### config.mk
export PLATFORM = asap7
export DESIGN_NAME = pc_sequencer
export DESIGN_NICKNAME = d
export VERILOG_FILES = /design/src/rtl/pc_pkg.sv /design/src/rtl/ras_stack.sv /design/src/rtl/pc_sequencer.sv
export SDC_FILE = /design/constraint.sdc
export NUM_CORES = 1
export LEC_CHECK = 0
export BUFFER_PORTS_ARGS = -buffer_cell BUFx4_ASAP7_75t_R
export CAP_MARGIN = 0
export CORE_UTILIZATION = 55
export CORNER = TC
export DETAILED_ROUTE_END_ITERATION = 16
export MAX_ROUTING_LAYER = M5
export PLACE_DENSITY = 0.78
export SLEW_MARGIN = 20
export SYNTH_ARGS = -nofsm -noshare
export SYNTH_HDL_FRONTEND = slang
export SYNTH_SLANG_ARGS = --single-unit
### constraint.sdc
# times in ps, capacitances in fF
create_clock -name clockin -period 355 [get_ports clockin]
set_input_delay 88.75 -clock clockin [delete_from_list [all_inputs] [get_ports clockin]]
set_output_delay 88.75 -clock clockin [all_outputs]
set_load 2 [all_outputs]
### src/rtl/pc_pkg.sv
// rtl/pc_pkg.sv - shared vectors, step and next-PC source encoding for the fetch sequencer
package pc_pkg;

    localparam int          DEF_STEP         = 4;
    localparam logic [31:0] DEF_RESET_VECTOR = 32'h0000_0000;
    localparam logic [31:0] DEF_TRAP_VECTOR  = 32'h0000_0080;

    typedef enum logic [2:0] {
        SRC_TRAP,
        SRC_REDIR,
        SRC_RET,
        SRC_HOLD,
        SRC_SEQ
    } pc_src_e;

endpackage

### src/rtl/ras_stack.sv
// rtl/ras_stack.sv - circular return-address LIFO; a push when full overwrites the oldest entry
module ras_stack #(
    parameter int W     = 32,
    parameter int DEPTH = 8,
    localparam int PW   = $clog2(DEPTH),
    localparam int CW   = PW + 1
) (
    input  logic          clk,
    input  logic          rst,
    input  logic          clear,
    input  logic          push,
    input  logic          pop,
    input  logic [W-1:0]  din,
    output logic [W-1:0]  dout,
    output logic [CW-1:0] count
);

    logic [W-1:0]  r_mem [DEPTH];
    logic [PW-1:0] r_ptr;
    logic [CW-1:0] r_count;
    logic [PW-1:0] w_top_idx;

    // r_ptr is the next write slot, so the top of stack sits one below it
    assign w_top_idx = r_ptr - 1'b1;
    assign dout      = r_mem[w_top_idx];
    assign count     = r_count;

    always_ff @(posedge clk or posedge rst) begin
        if (rst) begin
            r_ptr   <= '0;
            r_count <= '0;
        end else if (clear) begin
            r_ptr   <= '0;
            r_count <= '0;
        end else if (push) begin
            r_ptr <= r_ptr + 1'b1;
            if (r_count != CW'(DEPTH))
                r_count <= r_count + 1'b1;
        end else if (pop && (r_count != '0)) begin
            r_ptr   <= r_ptr - 1'b1;
            r_count <= r_count - 1'b1;
        end
    end

    always_ff @(posedge clk) begin
        if (push && !clear)
            r_mem[r_ptr] <= din;
    end

endmodule

### src/rtl/pc_sequencer.sv
// rtl/pc_sequencer.sv - fetch program counter with trap/redirect/return priority mux and RAS
module pc_sequencer
    import pc_pkg::*;
#(
    parameter int              ADDR_W       = 32,
    parameter int              STEP         = DEF_STEP,
    parameter int              RAS_DEPTH    = 8,
    parameter logic [ADDR_W-1:0] RESET_VECTOR = ADDR_W'(DEF_RESET_VECTOR),
    parameter logic [ADDR_W-1:0] TRAP_VECTOR  = ADDR_W'(DEF_TRAP_VECTOR),
    localparam int             CW           = $clog2(RAS_DEPTH) + 1
) (
    input  logic              clockin,
    input  logic              reset,
    input  logic              stall,
    input  logic              trap,
    input  logic              redirect_valid,
    input  logic              redirect_call,
    input  logic [ADDR_W-1:0] redirect_target,
    input  logic              ret_valid,
    output logic [ADDR_W-1:0] pc,
    output logic              pc_valid,
    output logic [CW-1:0]     ras_count,
    output logic              ras_underflow
);

    localparam logic [ADDR_W-1:0] ALIGN_MASK = {ADDR_W{1'b1}} << $clog2(STEP);
    localparam logic [ADDR_W-1:0] STEP_W     = ADDR_W'(STEP);

    logic [ADDR_W-1:0] r_pc;
    logic              r_pc_valid;
    logic              r_underflow;

    pc_src_e           w_src;
    logic [ADDR_W-1:0] w_next_pc;
    logic [ADDR_W-1:0] w_ras_dout;
    logic [CW-1:0]     w_ras_count;
    logic              w_ras_empty;
    logic              w_push;
    logic              w_pop;
    logic              w_clear;

    assign w_ras_empty = (w_ras_count == '0);

    // Until pc_valid is up every request is ignored and pc holds at the reset vector
    always_comb begin
        w_src = SRC_SEQ;
        if (!r_pc_valid)
            w_src = SRC_HOLD;
        else if (trap)
            w_src = SRC_TRAP;
        else if (redirect_valid)
            w_src = SRC_REDIR;
        else if (ret_valid && !stall)
            w_src = SRC_RET;
        else if (stall)
            w_src = SRC_HOLD;
    end

    assign w_clear = (w_src == SRC_TRAP);
    assign w_push  = (w_src == SRC_REDIR) && redirect_call && !stall;
    assign w_pop   = (w_src == SRC_RET) && !w_ras_empty;

    always_comb begin
        w_next_pc = r_pc;
        case (w_src)
            SRC_TRAP:  w_next_pc = TRAP_VECTOR;
            SRC_REDIR: w_next_pc = redirect_target & ALIGN_MASK;
            SRC_RET:   w_next_pc = w_ras_empty ? TRAP_VECTOR : (w_ras_dout & ALIGN_MASK);
            SRC_HOLD:  w_next_pc = r_pc;
            SRC_SEQ:   w_next_pc = r_pc + STEP_W;
            default:   w_next_pc = r_pc;
        endcase
    end

    always_ff @(posedge clockin or posedge reset) begin
        if (reset) begin
            r_pc        <= RESET_VECTOR;
            r_pc_valid  <= 1'b0;
            r_underflow <= 1'b0;
        end else begin
            r_pc        <= w_next_pc;
            r_pc_valid  <= 1'b1;
            r_underflow <= (w_src == SRC_RET) && w_ras_empty;
        end
    end

    ras_stack #(
        .W     (ADDR_W),
        .DEPTH (RAS_DEPTH)
    ) u_ras (
        .clk   (clockin),
        .rst   (reset),
        .clear (w_clear),
        .push  (w_push),
        .pop   (w_pop),
        .din   (r_pc + STEP_W),
        .dout  (w_ras_dout),
        .count (w_ras_count)
    );

    assign pc            = r_pc;
    assign pc_valid      = r_pc_valid;
    assign ras_count     = w_ras_count;
    assign ras_underflow = r_underflow;

endmodule

==> impl_metrics.json, run 1 <==
{
  "status": "finished, violations left",
  "violations": "setup timing",
  "synth_cell_types": 35,
  "synthToLayoutAreaGrowth_pct": 12.8,
  "routed_wirelength_mm": 4.20,
  "p_int_mw": 1.84,
  "crit_chain": "OR5x1 > OR5x2 > BUFx3 > OR3x1 > OR2x2 > XNOR2x1 > OA21x2",
  "chipHeight_um": 21.0,
  "fin_cells": 1798,
  "period_share_pct": 101,
  "slowest_stage": "OR5x2",
  "first_pass_iters": 4,
  "hold-worst-slack_ps": 44.9,
  "vias_per_cell": 7.74,
  "drv_slew": 0,
  "port_buffers": 72,
  "wl_m2_mm": 1.64,
  "start_util_pct": 55.3,
  "ctsHoldBuffers": 0,
  "cp.arrival_ps": 436,
  "fillers": 1791,
  "synth_ff_type": "DFFHQNx1",
  "grt_max_degree": 63,
  "fin_crit_ps": 358,
  "drc": 0,
  "path_clk_slew_ps": 15,
  "cts-root-buf": "BUFx4",
  "cap_violations": 0,
  "grt_pass1_vias": 12700,
  "start_kind": "register",
  "io_pins": 77,
  "critical_path_class": "register to register",
  "switching_power_mw": 0.673,
  "ys_seq_elements": 279,
  "die_area_sq_um": 440,
  "worstPathMaxFanout": 8,
  "dp_slack_ps": -16.2,
  "hp-class": "input port to register",
  "wl_m4_um": 484,
  "p_sw_share_pct": 26.7,
  "leakage_nw": 216,
  "nNetsFinal": 1675,
  "relSlewSlack_pct": 36.9,
  "cts_buffer_depth": 3,
  "antennaDiodeCount": 0,
  "dp_cells": 1731,
  "startpoint": "pc[3]",
  "wl_per_cell_um": 2.34,
  "cp.required_ps": 433,
  "dr_wl_m3_mm": 2.01,
  "cts-buffers-inserted": 34,
  "drive_gt1_share_pct": 37.9,
  "finalSetupViolCount": 7,
  "total_power_mw": 2.52,
  "worstMarginPinSlew_ps": 202,
  "h-tree-depth": 2,
  "yosysWarnings": 1,
  "max_freq_mhz": 2790,
  "synthArstFlopShare_pct": 14.0,
  "setup_slack_ps": -3.00,
  "gp_congestion": 0.612,
  "worst_setup_path_end_kind": "register",
  "clk_latency_ps": 94,
  "hp-start": "redirect_target[19]",
  "dpl.hpwl_mm": 2.75,
  "design_area_sq_um": 224,
  "grt_pass1_wl_mm": 6.56,
  "syn_area_per_cell_sq_um": 0.133,
  "grt-ovfl-total": 0,
  "die_x_um": 21.0,
  "timing_hold_violations_final": 0,
  "gr-usage-all-layers_pct": 15.1,
  "ant_nets": 0,
  "cts_sinks": 279,
  "fp.coreArea_sq_um": 358,
  "syn_inst": 1492,
  "fin_skew_ps": 6.93,
  "row_count": 70,
  "grt_setup_unrepaired": "yes",
  "tns_ps": -15.3,
  "dpl_cell_area_sq_um": 214,
  "clkPwrFrac_pct": 30.4,
  "path_buf_inv": 1,
  "dr_total_vias": 13900,
  "drt_iter0_markers": 282,
  "worst_path_dominant_cell_family": "simple AND/OR/NAND/NOR gates",
  "reg2reg_from": "pc[3]",
  "seq_power_share_pct": 47.0,
  "ys_seq_area_share_pct": 42.8,
  "fin_util_pct": 62.4,
  "cts_tree": "built",
  "ir_drop_uv": 3230,
  "cpPeakStageDelay_ps": 65,
  "synthesis.area_sq_um": 198,
  "power.share.combinational_pct": 22.5,
  "power_density_nw_per_um2": 11300
}
## power by group through the flow
stage	registers, mW	clock network [mW]	logic [mW]
global placement	1.21	0	0.555
finish	1.18	0.765	0.567
global route	1.19	0.796	0.592
detailed placement	1.21	0	0.560
CTS	1.19	0.765	0.563
floorplan	1.21	0	0.445
## final timing paths
check,end,slack (ps),cells past startpoint
worst max register to register,u_ras.r_mem[0][19],-3,7
min in group asynchronous,u_ras.count[0],45,2
max in group asynchronous,pc[30],260,2
worst min-delay path,pc[19],45,3
worst min register to register,u_ras.r_mem[1][2],66,2
worst max-delay path,u_ras.r_mem[0][19],-3,7
## metal layers
metal | part of all wire (%) | GRT usage (%)
M2 | 39 | 29.0
M4 | 12 | 2.51
M6 | 0 | -
M7 | 0 | -
M5 | 1.5 | 1.54
M3 | 48 | 23.4
## tightest hold or removal path, cell delays in order
cell and delay, ps:
BUFx4 22, AO32x1 19, AO221x1 21
## registers in the layout, summed over array words and instances (netlist names)
| signal | count |
|---|---|
| u_ras.r_mem | 240 |
| pc | 30 |
| u_ras.count | 4 |
| u_ras.r_ptr | 3 |
| pc_valid | 1 |
| ras_underflow | 1 |
## cells in the final DEF (no fill, tap or decap), types with 3 or more instances in the layout
| master | n |
|---|---|
| BUFx8 | 33 |
| NAND2x1 | 309 |
| INVx1 | 114 |
| DFFASRHQNx1 | 39 |
| OA31x2 | 11 |
| OA211x2 | 69 |
| AO221x1 | 11 |
| OAI22x1 | 43 |
| AND2x2 | 33 |
| AO21x1 | 50 |
| OR4x1 | 7 |
| OR3x1 | 78 |
| AND3x1 | 15 |
| DFFHQNx1 | 240 |
| NOR2x1 | 35 |
| TIEHIx1 | 40 |
| OAI21x1 | 10 |
| AO32x1 | 23 |
| BUFx6f | 37 |
| BUFx4 | 77 |
| XNOR2x1 | 4 |
| OA21x2 | 231 |
| OR5x1 | 3 |
| BUFx3 | 69 |
| XNOR2x2 | 24 |
| BUFx2 | 14 |
| OR2x2 | 8 |
| BUFx10 | 6 |
| BUFx4f | 3 |
| OA22x2 | 3 |
## synth_stat cells (2+ instances only)
master	number	share of area [%]
OAI22x1	43	3.2
OA21x2	231	12
NAND2x1	309	14
OR5x1	4	0.24
OR4x1	7	0.36
OR3x1	78	3.4
XNOR2x2	24	1.9
BUFx6f	2	0.15
OAI21x1	10	0.59
OA22x2	3	0.22
INVx1	115	2.5
AND4x1	2	0.10
DFFASRHQNx1	39	7.5
AO32x1	23	1.4
OR2x2	8	0.35
XNOR2x1	3	0.26
OA211x2	69	4.1
AND2x2	33	1.5
AO221x1	11	0.81
OA222x2	2	0.18
OR3x2	2	0.10
OA31x2	11	1.2
BUFx2	112	4.1
DFFHQNx1	240	35
NOR2x1	37	1.6
AO21x1	51	2.3
AND3x1	15	0.66
## cells by family (layout without fill, tap and decap cells)
family                     Yosys count  after routing  synth area share [%]
and+or+nand+nor                    497            497                  22.1
AOI/OAI and AO/OA                  456            456                  25.9
DFF                                279            279                  42.8
buffers and inverters              229            354                  6.80
xor gates and xnor gates            28             29                  2.29
other                                2             42                0.0441
adders and majority gates            1              1                 0.103
## cell type report
cell class              instances  area, sq um  share of cell area (%)
clock buffers                  59         8.47                    3.79
inverters                     115         5.04                    2.26
multi-input cells             983          100                    44.8
flip-flops and latches        279         84.8                    37.9
well taps                     140         4.08                    1.83
tie cells                      42         1.84                   0.822
repair buffers                180         19.2                    8.58
## timing repair
action | 4_1_cts | 5_1_grt
pin swaps | 10 | 20
setup buffers | 3 | 4
setup endpoints to repair | 88 | 55
resized for setup | 3 | 4
endpoints found under the hold margin | 0 | 0
gates cloned | 0 | 1
Note: power is estimated with default switching activity, not from simulation.
==> run 2, diff against run 1 <==
--- a/config.mk
+++ b/config.mk
@@ -5,6 +5,7 @@
 export SDC_FILE = /design/constraint.sdc
 export NUM_CORES = 1
 export LEC_CHECK = 0
+export ABC_AREA = 1
 export BUFFER_PORTS_ARGS = -buffer_cell BUFx4_ASAP7_75t_R
 export CAP_MARGIN = 0
 export CORE_UTILIZATION = 55
@@ -12,6 +13,7 @@
 export DETAILED_ROUTE_END_ITERATION = 16
 export MAX_ROUTING_LAYER = M5
 export PLACE_DENSITY = 0.78
+export SETUP_SLACK_MARGIN = 40.0
 export SLEW_MARGIN = 20
 export SYNTH_ARGS = -nofsm -noshare
 export SYNTH_HDL_FRONTEND = slang
==> run 2 against run 1 <==
Effect of this change:
- the run now ends clean
- global-route usage grew 0.74 points
- wire length grew 12%
- setup slack gained 42 ps
- highest routed layer unchanged
==> impl_metrics.json, run 2 <==
{
  "seq_power_share_pct": 40.8,
  "io_pins": 77,
  "synthTopCellsByArea": "DFFHQNx1 33%, NOR2x1 8.6%, AO21x1 7.3%, DFFASRHQNx1 7.0%, AOI21x1 6.9%",
  "synthAdderAreaFrac_pct": 0.0963,
  "grt_max_degree": 40,
  "critPathCapture": "pc[2]",
  "ir_drop_uv": 6980,
  "gr-usage-all-layers_pct": 15.8,
  "largest_reg_flops": 240,
  "dpl.hpwl_mm": 3.31,
  "start_kind": "register",
  "hp-start": "redirect_target[3]",
  "dr_wl_m3_mm": 2.30,
  "tns_ps": 0,
  "syn_area_per_cell_sq_um": 0.130,
  "cts_tree": "built",
  "wl_m2_mm": 1.72,
  "h-tree-depth": 2,
  "grt_setup_unrepaired": "yes",
  "drt_iter0_markers": 249,
  "cp.required_ps": 266,
  "die_x_um": 21.6,
  "start_util_pct": 55.6,
  "syn_inst": 1634,
  "p_sw_share_pct": 35.3,
  "nNetsFinal": 1865,
  "timing_hold_violations_final": 0,
  "final_cell_mix": "240 x DFFHQNx1, 201 x NOR2x1, 197 x INVx1",
  "drive_gt1_share_pct": 25.5,
  "worstMarginPinSlew_ps": 137,
  "cp.arrival_ps": 227,
  "grt-ovfl-total": 0,
  "yosys.area.top_type": "DFFHQNx1",
  "fin_crit_ps": 316,
  "switching_power_mw": 1.35,
  "fillers": 1876,
  "rrSetupSlack_ps": 46,
  "startpoint": "pc[2]",
  "design_area_sq_um": 241,
  "grt_pass1_wl_mm": 7.15,
  "ys_seq_area_share_pct": 40.0,
  "fp.coreArea_sq_um": 381,
  "synth_compound_area_share_pct": 28.9,
  "synthToLayoutAreaGrowth_pct": 13.6,
  "final-seq-area_sq_um": 84.8,
  "clkPwrFrac_pct": 18.6,
  "chipHeight_um": 21.6,
  "top_register": "u_ras.r_mem",
  "finalSetupViolCount": 0,
  "dpl_cell_area_sq_um": 226,
  "r2r-end": "pc[27]",
  "relSlewSlack_pct": 57.3,
  "wl_m4_um": 578,
  "period_share_pct": 88.9,
  "synthesis.area_sq_um": 212,
  "max_freq_mhz": 3170,
  "critical_path_class": "register to output port",
  "yosysMostFrequentCell": "DFFHQNx1",
  "ctsHoldBuffers": 0,
  "reg2reg_from": "u_ras.r_ptr[1]",
  "routed_wirelength_mm": 4.70,
  "port_buffers": 72,
  "drc": 0,
  "vias_per_cell": 7.45,
  "power.share.combinational_pct": 40.6,
  "synth_ff_type": "DFFHQNx1",
  "cts_buffer_depth": 3,
  "power_density_nw_per_um2": 15900,
  "status": "completed",
  "gp_congestion": 0.679,
  "yosys-top-cells-count": "240 x DFFHQNx1, 214 x INVx1, 208 x NOR2x1",
  "yosysWarnings": 1,
  "hp-class": "input port to register",
  "cts-buffers-inserted": 34,
  "clk_latency_ps": 95,
  "synth_simple_gate_area_share_pct": 21.1,
  "path_clk_slew_ps": 15,
  "p_int_mw": 2.47,
  "multi_input_area_sq_um": 110,
  "r2r_cells": 9,
  "cts_sinks": 279,
  "leakage_nw": 212,
  "worstPathMaxFanout": 6,
  "cts-root-buf": "BUFx4",
  "die_area_sq_um": 468,
  "cap_violations": 0,
  "final_common_cell": "DFFHQNx1",
  "synthXorXnorAreaFrac_pct": 1.36,
  "first_pass_iters": 3,
  "yosysTopAreaCellShare_pct": 33.0,
  "synth_comb_area_leader": "compound AO/OA/AOI/OAI gates",
  "synthArstFlopShare_pct": 14.0,
  "worst_setup_path_end_kind": "output port",
  "wl_per_cell_um": 2.36,
  "synth_cell_types": 36,
  "dr_total_vias": 14800,
  "row_count": 72,
  "ant_nets": 0,
  "ys_seq_elements": 279,
  "antennaDiodeCount": 0,
  "drv_slew": 0,
  "fin_skew_ps": 7.49,
  "grt_pass1_vias": 13400
}
run 2: changes by cell type in the layout (fill, tap and decap cells not counted), moves of 30 or more:
cell / delta
NAND3x1: +30
AO21x1: +126
OR3x1: -72
AOI21x1: +125
AND2x2: +61
OA211x2: -69
INVx1: +83
NOR2x1: +166
NAND2x1: -209
AOI22x1: +53
OA21x2: -205
BUFx3: +30
OAI21x1: +78
run 2: cells by family after synthesis:
| family | count (synthesis) |
|---|---|
| other cells | 2 |
| simple gates | 475 |
| flops | 279 |
| xor+xnor | 18 |
| compound gates | 543 |
| fa+ha+maj | 1 |
| buf+inv | 316 |
run 2: cell type report:
class | count | share of cell area, %
clock buffers | 54 | 3.12
flip-flops and latches | 279 | 35.2
repair buffers | 210 | 9.09
inverters | 220 | 4.18
well taps | 144 | 1.74
tie cells | 42 | 0.763
clock inverters | 3 | 0.0787
multi-input cells | 1038 | 45.8
run 2: worst min-delay path by stage:
stage / endpoint / cells after the start
final: pc[3] / 3
after global routing: pc[3] / 3
after CTS: pc[9] / 3
after detailed placement: u_ras.r_mem[4][31] / 1
after global placement: u_ras.r_mem[4][31] / 1
after floorplan: u_ras.r_mem[4][31] / 1
run 2: timing repair:
item                                    4_1_cts  5_1_grt
endpoints found under the setup margin      132      100
pin swaps                                     2        8
setup buffers                                29       31
resized for setup                            22       25
cloned                                        1        0
run 2: routing by layer:
metal	GRT usage (%)	share of wire (%)	vias up
M3	25.3	49	941
M7	-	0	-
M4	2.38	12	78
M6	-	0	0
M1	-	-	5660
M2	29.2	37	8145
M5	2.20	2.1	0
run 2: through the flow:
stage          cells  hold slack [ps]  utilization (%)  power [mW]  setup WS, ps
2_1_floorplan   1674             52.0                -        2.79          40.0
3_3_place_gp    1872             53.1             59.3        3.04        -0.578
3_5_place_dp    1872             53.5             59.3        3.06        -0.132
4_1_cts         1959             21.6             62.2        3.77          16.8
5_1_grt         1990             19.8             63.2        3.93          28.8
6_report        1990             25.9             63.2        3.82          39.4
run 2: power by group through the flow:
stage	registers, mW	clock network (mW)	logic [mW]
2_1_floorplan	1.57	0	1.22
3_3_place_gp	1.59	0	1.44
3_5_place_dp	1.60	0	1.46
4_1_cts	1.56	0.714	1.50
5_1_grt	1.57	0.743	1.61
6_report	1.56	0.711	1.55
run 2: critical path, cell delays in order, from the launching register on:
cell and delay [ps]:
DFFASRHQNx1 66, BUFx6f 28, INVx6 11, BUFx4 26
==> run 3, diff against run 2 <==
--- a/config.mk
+++ b/config.mk
@@ -11,9 +11,9 @@
 export CORE_UTILIZATION = 55
 export CORNER = TC
 export DETAILED_ROUTE_END_ITERATION = 16
+export GPL_TIMING_DRIVEN = 0
 export MAX_ROUTING_LAYER = M5
 export PLACE_DENSITY = 0.78
-export SETUP_SLACK_MARGIN = 40.0
 export SLEW_MARGIN = 20
 export SYNTH_ARGS = -nofsm -noshare
 export SYNTH_HDL_FRONTEND = slang
==> run 3 against run 2 <==
Effect of this change:
- core utilization fell by 1.7 points
- clock power rose by 4.1%
- via count rose by 0.92%
- setup slack got worse by 36 ps
- combinational power fell by 5%
- power fell by 1.0%
- sequential share of layout area rose by 0.95 points
- first-iteration DRC count rose by 11%
- cell count fell by 1.7%
==> impl_metrics.json, run 3 (synthesized netlist as in run 2, its figures left out) <==
{
  "dpl.hpwl_mm": 3.76,
  "cts-buffers-inserted": 34,
  "worstMarginPinSlew_ps": 117,
  "h-tree-depth": 2,
  "dr_total_vias": 15000,
  "final_common_cell": "DFFHQNx1",
  "fp.coreArea_sq_um": 381,
  "chipHeight_um": 21.6,
  "drv_slew": 0,
  "grt-ovfl-total": 0,
  "dpl_cell_area_sq_um": 226,
  "timing_hold_violations_final": 0,
  "clk_latency_ps": 96,
  "multi_input_area_sq_um": 109,
  "row_count": 72,
  "cp.arrival_ps": 426,
  "fin_cells": 1956,
  "drive_gt1_share_pct": 22.6,
  "antennaDiodeCount": 0,
  "fin_crit_ps": 351,
  "status": "completed",
  "final-seq-area_sq_um": 84.8,
  "nNetsFinal": 1830,
  "cts_tree": "built",
  "dp_cells": 1891,
  "routed_wirelength_mm": 4.98,
  "port_buffers": 72,
  "start_kind": "register",
  "leakage_nw": 201,
  "drt_iter0_markers": 276,
  "setup_slack_ps": 3.59,
  "ir_drop_uv": 4860,
  "gp_congestion": 0.707,
  "drc": 0,
  "start_util_pct": 55.6,
  "cts_buffer_depth": 3,
  "synthToLayoutAreaGrowth_pct": 10.6,
  "die_area_sq_um": 468,
  "tns_ps": 0,
  "wl_per_cell_um": 2.55,
  "first_pass_iters": 4,
  "relSlewSlack_pct": 63.4,
  "cts-root-buf": "BUFx4",
  "finalSetupViolCount": 0,
  "worst_setup_path_end_kind": "register",
  "path_clk_slew_ps": 16,
  "ctsHoldBuffers": 0,
  "power_density_nw_per_um2": 16100,
  "cap_violations": 0,
  "design_area_sq_um": 234,
  "final_cell_mix": "240 x DFFHQNx1, 209 x INVx1, 207 x NOR2x1",
  "worstPathMaxFanout": 10,
  "grt_pass1_wl_mm": 7.46,
  "fillers": 1923,
  "cts_sinks": 279,
  "ant_nets": 0,
  "gr-usage-all-layers_pct": 16.8,
  "hold-worst-slack_ps": 19.8,
  "top_register": "u_ras.r_mem",
  "grt_pass1_vias": 13300,
  "period_share_pct": 99.0,
  "die_x_um": 21.6,
  "cp.required_ps": 429,
  "critical_path_class": "register to register",
  "fin_util_pct": 61.5,
  "max_freq_mhz": 2850,
  "io_pins": 77,
  "hp-class": "input port to asynchronous set/reset pin",
  "grt_max_degree": 22,
  "largest_reg_flops": 240,
  "fin_skew_ps": 7.01,
  "vias_per_cell": 7.65,
  "total_power_mw": 3.78,
  "dp_slack_ps": -49.2
}
-- run 3: cell count changes in the layout (fill, tap and decap cells not counted), sizes merged --
cell / before / now
INV: 223 / 221
NAND2: 118 / 119
BUF: 264 / 232
NOR2: 214 / 213
-- run 3: report_power, final --
group	total [mW]	leakage, nW	internal, mW	switching [mW]
Combinational	1.48	131	0.631	0.844
Clock	0.740	10.4	0.408	0.332
Sequential	1.56	59.4	1.39	0.178
Total	3.78	201	2.42	1.35
-- run 3: cell type report --
type	count	area share [%]
multi-input combinational	1038	46.7
sequential	279	36.2
inverter	220	4.19
buffer	96	3.51
timing repair buffer	79	3.47
clock buffer	57	3.40
tap	144	1.79
tie	42	0.784
clock inverter	1	0.0435
-- run 3: critical path, stage by stage (launching register included) --
cell and delay (ps):
DFFASRHQNx1 57, BUFx2 34, AND2x2 37, BUFx2 42
BUFx2 53, AOI22x1 16, AO21x1 31, NAND2x1 17
AOI21x1 14, AOI21x1 15
-- run 3: path summary, 6_finish.rpt --
path | slack [ps] | startpoint | cells past startpoint | end
setup / recovery | 4 | u_ras.r_ptr[1] | 9 | pc[20]
hold / removal | 20 | reset | 2 | pc[17]
setup reg to reg | 4 | u_ras.r_ptr[1] | 9 | pc[20]
hold reg to reg | 54 | u_ras.r_mem[0][31] | 1 | u_ras.r_mem[0][31]
max in group asynchronous | 266 | reset | 3 | pc[9]
min in group clockin | 25 | redirect_target[2] | 3 | pc[2]
-- run 3: what timing repair did --
| item | CTS | global route |
|---|---|---|
| gates resized for setup | 3 | 7 |
| cloned | 0 | 1 |
| setup buffers | 2 | 4 |
| setup endpoints to repair | 31 | 56 |
| pin swaps | 0 | 2 |
-- run 3: metal layers --
layer  wire [um]  global-route usage (%)
M2          1870                    31.4
M3          2430                    26.4
M4           573                    2.53
M5           106                    2.31
M6             0                       -
M7             0                       -
